### src/rtl/uart_tx_arbiter_pkg.sv
// Shared types and constants for the UART transmit arbiter.
// Holds the FSM encoding, transmitter bit-counter codes and the round-robin pick helper.
package uart_tx_arbiter_pkg;

    localparam int unsigned N_REQ      = 4;
    localparam logic [3:0]  BCNT_IDLE  = 4'hf;
    localparam logic [3:0]  BCNT_START = 4'h0;

    typedef enum logic [2:0] {
        StIdle      = 3'd0,
        StLoad      = 3'd1,
        StWaitStart = 3'd2,
        StSending   = 3'd3,
        StDone      = 3'd4
    } arb_state_e;

    // First set request at or after ptr, wrapping; descending scan so the nearest wins.
    function automatic logic [1:0] rr_pick(input logic [N_REQ-1:0] req, input logic [1:0] ptr);
        logic [1:0] idx;
        rr_pick = ptr;
        for (int i = N_REQ - 1; i >= 0; i--) begin
            idx = ptr + 2'(i);
            if (req[idx]) begin
                rr_pick = idx;
            end
        end
    endfunction

endpackage

### src/rtl/uart_tx_arbiter_baud_gen.sv
// Free-running baud clock: txck low for the first half of each DIV-cycle period.
// txck_rise marks the first cycle in which txck is high.
module uart_baud_gen #(
    parameter int unsigned DIV = 434
) (
    input  logic clk,
    input  logic rst,
    output logic txck,
    output logic txck_rise
);

    localparam int unsigned CntW = $clog2(DIV);

    logic [CntW-1:0] r_cnt;
    logic [CntW-1:0] w_cnt_next;
    logic            r_txck;
    logic            r_rise;

    assign w_cnt_next = (r_cnt == CntW'(DIV - 1)) ? '0 : r_cnt + CntW'(1);

    always_ff @(posedge clk or negedge rst) begin
        if (!rst) begin
            r_cnt  <= '0;
            r_txck <= 1'b0;
            r_rise <= 1'b0;
        end else begin
            r_cnt  <= w_cnt_next;
            r_txck <= (w_cnt_next >= CntW'(DIV / 2));
            r_rise <= (w_cnt_next == CntW'(DIV / 2));
        end
    end

    assign txck      = r_txck;
    assign txck_rise = r_rise;

endmodule

### src/rtl/uart_tx_arbiter.sv
// Round-robin arbiter sharing one UART transmitter among four requesters.
// Grants a requester, hands its byte to the transmitter and reports ack or timeout err.
module uart_tx_arbiter
    import uart_tx_arbiter_pkg::*;
#(
    parameter int unsigned BAUD_DIV  = 434,
    parameter int unsigned START_TMO = 3
) (
    input  logic               clk,
    input  logic               rst,
    input  logic [N_REQ-1:0]   req,
    input  logic [8*N_REQ-1:0] req_data,
    output logic [N_REQ-1:0]   ack,
    output logic [N_REQ-1:0]   err,
    output logic               busy,
    output logic [1:0]         grant_id,
    output logic               txck,
    output logic [7:0]         txpd,
    output logic               tstart,
    input  logic [3:0]         bcnt
);

    localparam int unsigned TmoW = $clog2(START_TMO + 2);

    logic            w_txck_rise;
    logic [1:0]      w_pick;
    logic [TmoW-1:0] w_tmo_next;

    arb_state_e      r_state;
    logic [1:0]      r_rr_ptr;
    logic [1:0]      r_grant;
    logic [7:0]      r_txpd;
    logic            r_tstart;
    logic            r_busy;
    logic [N_REQ-1:0] r_ack;
    logic [N_REQ-1:0] r_err;
    logic [TmoW-1:0] r_tmo;

    uart_baud_gen #(
        .DIV (BAUD_DIV)
    ) u_baud_gen (
        .clk       (clk),
        .rst       (rst),
        .txck      (txck),
        .txck_rise (w_txck_rise)
    );

    assign w_pick     = rr_pick(req, r_rr_ptr);
    assign w_tmo_next = r_tmo + TmoW'(w_txck_rise);

    always_ff @(posedge clk or negedge rst) begin
        if (!rst) begin
            r_state  <= StIdle;
            r_rr_ptr <= 2'd0;
            r_grant  <= 2'd0;
            r_txpd   <= 8'd0;
            r_tstart <= 1'b0;
            r_busy   <= 1'b0;
            r_ack    <= '0;
            r_err    <= '0;
            r_tmo    <= '0;
        end else begin
            r_ack <= '0;
            r_err <= '0;
            unique case (r_state)
                StIdle: begin
                    if (|req) begin
                        r_grant  <= w_pick;
                        r_txpd   <= req_data[{w_pick, 3'b000} +: 8];
                        r_tstart <= 1'b1;
                        r_busy   <= 1'b1;
                        r_state  <= StLoad;
                    end
                end
                StLoad: begin
                    // A txck edge landing in this cycle already counts toward the timeout.
                    r_tmo   <= TmoW'(w_txck_rise);
                    r_state <= StWaitStart;
                end
                StWaitStart: begin
                    if (bcnt == BCNT_START) begin
                        r_tstart <= 1'b0;
                        r_state  <= StSending;
                    end else if (w_tmo_next >= TmoW'(START_TMO)) begin
                        r_err[r_grant] <= 1'b1;
                        r_rr_ptr       <= r_grant + 2'd1;
                        r_tstart       <= 1'b0;
                        r_busy         <= 1'b0;
                        r_state        <= StIdle;
                    end else begin
                        r_tmo <= w_tmo_next;
                    end
                end
                StSending: begin
                    if (bcnt == BCNT_IDLE) begin
                        r_ack[r_grant] <= 1'b1;
                        r_rr_ptr       <= r_grant + 2'd1;
                        r_state        <= StDone;
                    end
                end
                StDone: begin
                    r_busy  <= 1'b0;
                    r_state <= StIdle;
                end
                default: begin
                    r_tstart <= 1'b0;
                    r_busy   <= 1'b0;
                    r_state  <= StIdle;
                end
            endcase
        end
    end

    assign ack      = r_ack;
    assign err      = r_err;
    assign busy     = r_busy;
    assign grant_id = r_grant;
    assign txpd     = r_txpd;
    assign tstart   = r_tstart;

endmodule

### config.mk
export PLATFORM = asap7
export DESIGN_NAME = uart_tx_arbiter
export DESIGN_NICKNAME = d
export VERILOG_FILES = /design/src/rtl/uart_tx_arbiter_pkg.sv /design/src/rtl/uart_tx_arbiter_baud_gen.sv /design/src/rtl/uart_tx_arbiter.sv
export SDC_FILE = /design/constraint.sdc
export NUM_CORES = 1
export LEC_CHECK = 0
export ABC_AREA = 1
export BUFFER_PORTS_ARGS = -buffer_cell BUFx2_ASAP7_75t_R
export CORE_AREA = 1.2 1.2 9.8 10
export CORNER = BC
export DETAILED_ROUTE_END_ITERATION = 16
export DIE_AREA = 0 0 11 11.2
export HOLD_SLACK_MARGIN = 3.0
export PLACE_DENSITY = 0.92
export SYNTH_ARGS = -nofsm -noshare
export SYNTH_HDL_FRONTEND = slang
export SYNTH_SLANG_ARGS = --single-unit
### constraint.sdc
# times in ps, capacitances in fF
create_clock -name clk -period 290 [get_ports clk]
set_clock_uncertainty 10 [all_clocks]
set_input_delay 87 -clock clk [delete_from_list [all_inputs] [get_ports clk]]
set_output_delay 87 -clock clk [all_outputs]
set_load 5 [all_outputs]
**After elaboration in Yosys (flattened, before gate mapping)**

Cells that the tools add are included.

- Shift operators: 1
- Equal/unequal tests: 13
- Add/sub/neg operators: 6
- Reduce and logical (&&, ||, !) cells: 14
- Bitwise operators: 2
- Multiplexer cells: 38
- Order comparisons: 8

Operators with widths:

| kind | count |
|---|---|
| indexed part select 32 x 6 -> 8 bit | 1 |
| two-way mux 4 bit | 5 |
| two-way mux 3 bit | 6 |
| less-than comparator 2 x 3 -> 1 bit (second input constant) | 5 |
| two-way mux 2 bit | 7 |
| case mux 3 bit (4 select lines) | 1 |
| inequality test 2 bit (second input constant) | 5 |
| adder 9 x 1 -> 9 bit (second input constant) | 1 |
| equality test 9 x 8 -> 1 bit (second input constant) | 1 |
| equality test 9 bit (second input constant) | 1 |
| greater-or-equal comparator 9 x 8 -> 1 bit (second input constant) | 1 |
| two-way mux 1 bit | 9 |
| two-way mux 9 bit | 1 |
| AND reduction 3 bit | 3 |
| binary-select mux 1 bit (select 2 bit) | 4 |
| AND reduction 4 bit | 2 |
| equality test 3 x 2 -> 1 bit (second input constant) | 2 |
| case mux 1 bit (3 select lines) | 2 |
| case mux 3 bit (2 select lines) | 1 |
| adder 2 x 1 -> 2 bit (second input constant) | 2 |
| adder 2 bit (second input constant) | 2 |
| equality test 4 bit (second input constant) | 1 |
| logical NOT 4 bit | 1 |
| case mux 2 bit (2 select lines) | 1 |
| other kinds (15) | 17 |

- Bits in registers: 39
- Input bits: 42
- Output and inout bits: 21
- Word-level logic and storage cells: 94

**Longest topological paths before layout**

Gate-level depths: netlist of run 1.

- Word-level depth: 8
- Mapped depth: 12
- Depth with buffers taken out: 11

**Modules after synthesis**

A second synthesis of run 1 with hierarchy kept.

- Cells, all modules: 348
- Area total of the unflattened synthesis: 43.230 um^2

By module, submodules not included:

| module | cells an instance | sequential area each (um^2) | instances | area an instance (um^2) |
|---|---|---|---|---|
| uart_tx_arbiter | 270 | 10.614 | 1 | 32.134 |
| uart_baud_gen | 78 | 4.170 | 1 | 11.095 |

**Worst setup path before layout of run 1**

OpenSTA, ideal clock, no wires.

- Path kind: input-to-reg
- Start: input req[0]
- End: register r_txpd[0], in the netlist txpd[0]
- Data arrival time: 243.2 ps
- Data required time: 264.9 ps
- Stages: 12
- Path buffers: 1
- Library setup time: 15.1 ps
- Path slack: 21.6 ps
- Cell sequence: INVx1 > NOR2x1 > NOR2x1 > NOR2x1 > NOR2x1 > OAI21x1 > NAND2x1 > XOR2x2 > BUFx12f > NAND2x1 > AOI21x1 > AOI21x1

- Longest elaborated chain between the ends: 7
- Elaborated cells on any way between the ends: 15
- Those cells by class: shift (1); mux (12); reduce/logical (2)

RTL lines:

| item | line | RTL |
|---|---|---|
| start, declared | uart_tx_arbiter.sv:11 | `input logic [N_REQ-1:0] req,` |
| binary-select mux 1 bit (select 2 bit) | uart_tx_arbiter_pkg.sv:23 | `if (req[idx]) begin` |
| two-way mux 1 bit (not written as such) | uart_tx_arbiter_pkg.sv:23 |  |
| two-way mux 2 bit (4 in a row) | uart_tx_arbiter_pkg.sv:23 |  |
| indexed part select 32 x 6 -> 8 bit | uart_tx_arbiter.sv:69 | `r_txpd <= req_data[{w_pick, 3'b000} +: 8];` |
| end signal, assigned | uart_tx_arbiter.sv:69 |  |
| end, declared | uart_tx_arbiter.sv:32 | `logic [7:0] r_txpd;` |

Several ways; a longest one is shown, not always the timed one. The select of a mux whose other input is x is not followed.
A chain may end at the register's enable or synchronous reset.

**Worst setup path after layout of run 1**

- Start: register r_rr_ptr[0]
- End: register r_txpd[0], in the netlist txpd[0]

- Longest elaborated chain between the ends: 8
- Elaborated cells on any way between the ends: 16
- Those cells by class: add/sub (3); shift (1); mux (12)

RTL lines:

| item | line | RTL |
|---|---|---|
| start, declared | uart_tx_arbiter.sv:30 | `logic [1:0] r_rr_ptr;` |
| start signal, assigned | uart_tx_arbiter.sv:86 | `r_rr_ptr <= r_grant + 2'd1;` |
| start signal, assigned | uart_tx_arbiter.sv:97 | `r_rr_ptr <= r_grant + 2'd1;` |
| adder 2 bit | uart_tx_arbiter_pkg.sv:22 | `idx = ptr + 2'(i);` |
| binary-select mux 1 bit (select 2 bit) | uart_tx_arbiter_pkg.sv:23 |  |
| two-way mux 1 bit (not written as such) | uart_tx_arbiter_pkg.sv:23 |  |
| two-way mux 2 bit (3 in a row) | uart_tx_arbiter_pkg.sv:23 |  |
| two-way mux 2 bit (*) | uart_tx_arbiter_pkg.sv:23 |  |
| indexed part select 32 x 6 -> 8 bit (*) | uart_tx_arbiter.sv:69 |  |

Every way passes the cells marked *; elsewhere a longest branch is shown, timed or not. The select of a mux whose other input is x is not followed.

==> qor.yml, run 1 <==
wire_per_inst_um: 1.49
required_ps: 305
first_pass_iters: 5
grt_max_degree: 40
path_max_fanout: 17
setup-violations-final: 0
num_antenna_cells: 0
crit_slowest_cell: "DFFASRHQNx1"
max_stage_delay_ps: 46
ir_drop_v: 0.00979
worstPathArrival_ps: 278
synth-seq-cells: 39
worst_r2r_startpoint: "r_rr_ptr[0]"
grt_pass1_vias: 2963
cellLeakagePower_nw: 24.4
dieArea_um2: 123
postCtsSetupBuffers: 0
drive_above_1_share_pct: 25.2
startpoint_type: "flop"
fin_crit_ps: 263
place_congestion: 0.576
post_drt_via_cell_ratio: 5.78
fin_crit_sh_pct: 90.6
multi_input_area_um2: 20.8
layout_common_cells: "INVx1 (79), BUFx2 (69), NOR2x1 (47)"
clkSinkCount: 39
boundaryPins: 63
outcome: "completed"
gr-usage-all-layers_pct: 7.82
fin_nets: 486
final.setup.worst_slack_ps: 27.2
dr_total_vias: 2940
syn_area_um2: 40.1
overflow: 0
crit_type: "reg -> reg"
register_area_um2: 14.8
rows: 32
area_delta_synth_final_pct: 22.5
wirelength_um: 760
clk_latency_ps: 39
maxCapViolCount: 0
start_util_pct: 54.4
pwr_density_cell_nw_per_um2: 29100
clk_path_buf_depth: 2
fillers: 357
total_power_w: 0.00143
drv_slew: 0
drc_errors: 0
tightest_slew_ps: 123
finalSetupTns_ps: 0
end_kind: "flop"
syn_inst: 335
hold_class: "reg -> reg"
maxSlewHeadroom_pct: 61.7
grt_pass1_wl_um: 1280
cts_hold_buf: 0
drtIter0Drc: 72
min_from: "u_baud_gen.r_cnt[0]"
yosysWarningCount: 1
place_hpwl_um: 622
core_area_um2: 73.7
cts_root_buf: "BUFx2"
fin_area_um2: 49.1
ys_types: 27
worstPathCellList: "BUFx3 > XOR2x2 > INVx3 > NOR2x1 > NOR2x1 > OAI21x1 > NAND2x1 > XOR2x2 > BUFx6f > NAND2x1 > AOI21x1 > AOI21x1"
die_w_um: 11
portBuffers: 62
dp_worst_setup_slack_ps: 3.37
mostFrequentLayoutCell: "INVx1"
cts_tree: "built"
fmax_ghz: 3.80
post-route-util_pct: 66.7
cts_made_buffers: 5
rsz0062_at_grt: "no"
cts_resized: 0
fp.dieH_um: 11.2
cts.clk_slew.worst_paths_ps: 25
syn_area_per_cell_um2: 0.120
cts.htree.levels: 2
ys_seq_area_share_pct: 36.9
startpoint: "r_rr_ptr[0]"
finalHoldViolations: 0
placed_cell_area_um2: 48.1
postRouteAntennaNets: 0
## worst paths after layout
path | end | cells after the start | slack [ps]
max reg2reg | txpd[0] | 12 | 27
min reg2reg | u_baud_gen.r_cnt[0] | 0 | 28
min | u_baud_gen.r_cnt[0] | 0 | 28
max in group asynchronous | u_baud_gen.r_cnt[0] | 1 | 188
max | txpd[0] | 12 | 27
min in group asynchronous | r_tmo[0] | 1 | 58
## report_power, final
group	leakage, nW	switching (W)	internal (W)
logic	19.6	0.000673	0.000380
clock network	0.533	0.0000645	0.0000553
registers	4.30	0.0000321	0.000223
total	24.4	0.000770	0.000658
## Yosys cell counts
master       instances  area share, %
AOI221x1             1           0.51
OA211x2              1           0.29
NOR2x1              47             10
AOI21x1             33            9.6
BUFx2                4           0.73
NOR2x2               1           0.36
AND3x1              20            4.4
OR5x1                1           0.29
NAND3x1              2           0.80
OAI21x1             16            4.7
NAND2x2              2           0.73
OR4x1                1           0.25
BUFx12f              1           0.65
NAND2x1             37            8.1
XOR2x2              10            4.0
INVx1               79            8.6
INVx3                1           0.18
TIEHIx1              1           0.11
NOR3x1               1           0.40
DFFASRHQNx1         39             37
OA21x2               1           0.25
AND4x1               5            1.3
BUFx6f               1           0.36
INVx2                2           0.29
BUFx3                2           0.44
AND2x2              14            3.1
AO21x1              12            2.6
## sequential cells by signal, indices dropped and copies added (netlist names), 2 cells and up
register / flops
txpd: 8
u_baud_gen.r_cnt: 9
grant_id: 2
err: 4
r_state: 3
ack: 4
r_rr_ptr: 2
r_tmo: 3
## stage by stage
| step | hold WS [ps] | std cells |
|---|---|---|
| floorplan | 25.8 | 373 |
| global placement | 28.4 | 498 |
| detailed placement | 29.2 | 498 |
| CTS | 28.0 | 506 |
| global route | 29.8 | 509 |
| finish | 28.5 | 509 |
## cell type report
cell class,count,area share (%)
clock buffer,8,1.51
inverter,82,7.42
multi-input combinational,205,42.3
sequential,39,30.1
tap,64,3.80
tie,39,3.47
timing repair buffer,72,11.5
## per-layer routing
layer	vias up	global-route usage [%]	routed length (um)
M5	0	2.28	24
M6	0	0	0
M2	1549	15.8	256
M3	171	16.6	385
M7	-	0	0
M1	1197	-	-
M4	23	3.36	93
## worst max-delay path: cells and delay by family (launching register included)
kind | cells | cell delay, ps
AOI/OAI and AO/OA | 3 | 35
buffers and inverters | 3 | 50
xor gates and xnor gates | 2 | 56
DFF | 1 | 46
and+or+nand+nor | 4 | 43
## kinds of logic after synthesis
family,synth area share [%]
DFF,36.9
other,0.109
buffers and inverters,11.3
AOI/OAI and AO/OA,17.9
and+or+nand+nor,29.8
xor gates and xnor gates,4.00
(Power assumes the default switching activity.)
==> run 2, diff against run 1 <==
CELL_PAD_IN_SITES_DETAIL_PLACEMENT = 1   (was default)
CELL_PAD_IN_SITES_GLOBAL_PLACEMENT = 2   (was default)
CORE_AREA = 1.2 1.2 12.1 12.3   (was 1.2 1.2 9.8 10)
DIE_AREA = 0 0 13.3 13.5   (was 0 0 11 11.2)
PLACE_DENSITY = 0.91   (was 0.92)
==> qor.yml, run 2 (synthesis results as in run 1) <==
outcome: "completed"
fin_nets: 485
die_w_um: 13.3
wire_per_inst_um: 1.58
drtIter0Drc: 35
rsz0062_at_grt: "no"
hold_slack_ps: 27.3
startpoint_type: "flop"
worst_r2r_startpoint: "r_rr_ptr[0]"
numPlacedInstances: 516
maxCapViolCount: 0
boundaryPins: 63
cts_hold_buf: 0
worstPathCellList: "INVx2 > NAND2x1 > AOI21x1 > INVx1 > NAND2x1 > OAI21x1 > NAND2x1 > XOR2x2 > BUFx6f > NAND2x1 > AOI21x1 > AOI21x1"
grt_max_degree: 40
gr-usage-all-layers_pct: 5.82
mostFrequentLayoutCell: "INVx1"
grt_pass1_vias: 2954
num_antenna_cells: 0
postCtsSetupBuffers: 0
fin_crit_ps: 280
clk_path_buf_depth: 2
fin_crit_sh_pct: 96.4
startpoint: "r_rr_ptr[0]"
place_hpwl_um: 692
cts.clk_slew.worst_paths_ps: 19
setup-violations-final: 0
cts_root_buf: "BUFx4"
cellLeakagePower_nw: 24.8
largest_reg_flops: 9
drc_errors: 0
rows: 40
core_area_um2: 117
required_ps: 309
regMostFlops: "u_baud_gen.r_cnt"
grt_pass1_wl_um: 1390
first_pass_iters: 2
dr_total_vias: 2877
fp.dieH_um: 13.5
end_kind: "flop"
overflow: 0
pwr_density_cell_nw_per_um2: 29700
clkSinkCount: 39
drive_above_1_share_pct: 25.0
wirelength_um: 826
maxSlewHeadroom_pct: 60.4
portBuffers: 62
tightest_slew_ps: 127
postRouteAntennaNets: 0
path_max_fanout: 17
worstPathArrival_ps: 298
post_drt_via_cell_ratio: 5.49
clk_latency_ps: 43
ir_drop_v: 0.0102
layout.cells.non_filler: 524
fmax_ghz: 3.58
crit_slowest_cell: "DFFASRHQNx1"
finalHoldViolations: 0
post-route-util_pct: 42.6
layout_common_cells: "INVx1 (79), BUFx2 (62), NOR2x1 (47)"
cts_tree: "built"
dieArea_um2: 180
crit_type: "reg -> reg"
min_from: "u_baud_gen.r_cnt[0]"
cts.htree.levels: 2
start_util_pct: 34.2
hold_class: "reg -> reg"
cts_made_buffers: 5
place_congestion: 0.564
path_common_cell: "NAND2x1"
area_delta_synth_final_pct: 24.5
cts_resized: 0
drv_slew: 0
max_stage_delay_ps: 69
-- run 2: changes by cell type in the layout (fill, tap and decap cells not counted) --
cell / delta
BUFx12: +2
BUFx2: -7
BUFx6f: -1
BUFx4: +5
-- run 2: worst max-delay path, delay by kind of cell (launching register included) --
kind	cells	cell delay, ps
AOI/OAI and AO/OA	4	46
xor gates and xnor gates	1	22
buffers and inverters	3	59
DFF	1	69
and+or+nand+nor	4	51
-- run 2: worst paths after layout --
check	endpoint	slack (ps)	depth (start not counted)
max in group asynchronous	txpd[3]	190	1
setup / recovery	txpd[5]	10	12
setup reg to reg	txpd[5]	10	12
hold / removal	u_baud_gen.r_cnt[0]	27	0
min in group asynchronous	r_tmo[0]	57	1
hold reg to reg	u_baud_gen.r_cnt[0]	27	0
-- run 2: area by class of cell --
class,count,area (um^2)
clock buffers,8,1.21
fillers,822,67.3
inverters,82,3.65
multi-input cells,205,20.8
flip-flops and latches,39,14.8
well taps,80,2.33
tie cells,39,1.71
repair buffers,71,5.48
-- run 2: where the power goes --
group	leakage, nW	switching [W]	internal, W
combinational	19.4	0.000662	0.000377
clock	1.07	0.0000691	0.000111
sequential	4.30	0.0000400	0.000223
-- run 2: stage by stage --
stage               setup slack (ps)  setup TNS (ps)  power (W)  cell area (um^2)
finish                          10.4               0    0.00148              49.9
global route                   0.851               0    0.00155              49.9
CTS                             15.1               0    0.00150              49.9
detailed placement            -0.899           -2.53    0.00132              48.7
global placement                3.98               0    0.00130              48.7
floorplan                       21.6               0    0.00117              41.8
-- run 2: routing by layer --
| layer | wire length (um) | up-vias | global-route usage (%) | part of all wire (%) |
|---|---|---|---|---|
| M7 | 0 | - | 0 | 0 |
| M6 | 0 | 0 | 0 | 0 |
| M5 | 29 | 0 | 1.67 | 3.5 |
| M4 | 62 | 22 | 2.17 | 7.5 |
| M3 | 385 | 108 | 11.4 | 47 |
| M2 | 350 | 1552 | 13.2 | 42 |
| M1 | - | 1195 | - | - |
==> run 3, diff against run 2 <==
CAP_MARGIN = 0   (was default)
CORE_AREA = 1.2 1.2 11.6 12.8   (was 1.2 1.2 12.1 12.3)
DIE_AREA = 0 0 12.8 14   (was 0 0 13.3 13.5)
RECOVER_POWER = 50   (was default)
==> qor.yml, run 3 (synthesis results as in run 1) <==
outcome: "completed"
num_antenna_cells: 0
grt_pass1_vias: 3012
largest_reg_flops: 9
tightest_slew_ps: 131
cts_hold_buf: 0
rows: 42
start_util_pct: 34.3
grt_max_degree: 40
maxSlewHeadroom_pct: 59.1
dr_wl_m3_um: 393
fillers: 803
layout_common_cells: "INVx1 (79), BUFx2 (62), NOR2x1 (47)"
p_clk_share_pct: 10.2
clk_latency_ps: 42
fin_crit_ps: 258
overflow: 0
wirelength_m2_um: 326
finalHoldViolations: 0
cts_root_buf: "BUFx4"
portBuffers: 62
fin_area_um2: 50.3
p_int_w: 0.000694
dr_total_vias: 2914
die_w_um: 12.8
area_delta_synth_final_pct: 25.3
dp_worst_setup_slack_ps: 1.35
hold_slack_ps: 27.6
end_kind: "flop"
placed_cell_area_um2: 49.0
clk_path_buf_depth: 2
postRouteAntennaNets: 0
ir_drop_v: 0.00797
regMostFlops: "u_baud_gen.r_cnt"
startpoint_type: "flop"
fp.dieH_um: 14
crit_type: "reg -> reg"
hold_class: "reg -> reg"
p_switching_w: 0.000769
wire_per_inst_um: 1.53
grt_pass1_wl_um: 1350
drv_slew: 0
first_pass_iters: 3
boundaryPins: 63
setup-violations-final: 0
mostFrequentLayoutCell: "INVx1"
wirelength_um: 814
post_drt_via_cell_ratio: 5.47
place_hpwl_um: 689
final.setup.worst_slack_ps: 31.7
drc_errors: 0
cts_made_buffers: 5
netSwitchingFraction_pct: 52.6
gr-usage-all-layers_pct: 5.72
place_congestion: 0.540
clkSinkCount: 39
p_comb_share_pct: 72.3
pwr_density_cell_nw_per_um2: 29100
maxCapViolCount: 0
p_seq_share_pct: 17.4
wl_m4_um: 71
core_area_um2: 117
path_max_fanout: 9
total_power_w: 0.00146
fin_nets: 490
cellLeakagePower_nw: 24.9
cts.clk_slew.worst_paths_ps: 17
rsz0062_at_grt: "no"
fmax_ghz: 3.87
cts.htree.levels: 2
finalSetupTns_ps: 0
cts_tree: "built"
fin_crit_sh_pct: 89.1
drive_above_1_share_pct: 25.8
required_ps: 308
dieArea_um2: 179
worstPathArrival_ps: 277
drtIter0Drc: 49
==> run 3: cell types whose count changed in the layout (fill, tap and decap cells not counted), sizes merged <==
cell / change
BUF: +4
INV: +1
==> run 3: layer usage <==
layer  vias to the layer above  GRT usage (%)  part of all wire [%]
M4                          22           2.58                   8.7
M6                           0              0                     0
M5                           0           1.59                   2.7
M1                        1205              -                     -
M3                         108           11.7                    48
M2                        1579           12.0                    40
M7                           -              0                     0
==> run 3: timing repair <==
action                                  in CTS  in global routing
gates resized for setup                      0                  0
endpoints found under the setup margin       0                  2
setup buffers                                0                  2
hold endpoints to repair                     0                  0
==> run 3: metrics by stage <==
| step | util (%) | std cells |
|---|---|---|
| floorplan | - | 373 |
| finish | 43.0 | 533 |
| CTS | 42.8 | 531 |
| global placement | 41.9 | 523 |
| detailed placement | 41.9 | 523 |
| global route | 43.0 | 533 |
==> run 3: final timing paths <==
check / startpoint / slack [ps] / end / cells after the start
worst max-delay path: r_rr_ptr[0] / 32 / txpd[6] / 13
worst min-delay path: u_baud_gen.r_cnt[0] / 28 / u_baud_gen.r_cnt[0] / 0
worst max register to register: r_rr_ptr[0] / 32 / txpd[6] / 13
worst min register to register: u_baud_gen.r_cnt[0] / 28 / u_baud_gen.r_cnt[0] / 0
max in group asynchronous: rst / 187 / txpd[4] / 1
min in group asynchronous: rst / 59 / r_tmo[0] / 1
==> run 3: critical path, stage by stage, from the launching register on <==
cell         delay [ps]
DFFASRHQNx1          44
BUFx6f               19
BUFx3                18
NAND2x2               9
INVx1                 8
NOR2x1                9
NOR2x1               12
NOR2x1               18
INVx1                10
OAI21x1              24
BUFx3                21
AND3x1               21
OAI21x1               8
AOI21x1               9
==> run 3: area by class of cell <==
| type | count | area [um^2] | share of cell area (%) |
|---|---|---|---|
| multi-input cells | 205 | 20.8 | 41.3 |
| flip-flops and latches | 39 | 14.8 | 29.4 |
| repair buffers | 76 | 5.92 | 11.8 |
| inverters | 82 | 3.65 | 7.25 |
| well taps | 84 | 2.45 | 4.87 |
| tie cells | 39 | 1.71 | 3.39 |
| clock buffers | 7 | 0.919 | 1.83 |
| clock inverters | 1 | 0.0729 | 0.145 |
==> run 3: power by group through the flow <==
stage | registers [W] | clock network (W) | logic [W]
final | 0.000255 | 0.000150 | 0.00106
after global routing | 0.000258 | 0.000158 | 0.00111
after CTS | 0.000264 | 0.000153 | 0.00105
after detailed placement | 0.000268 | 0 | 0.00105
after global placement | 0.000268 | 0 | 0.00104
after floorplan | 0.000252 | 0 | 0.000921
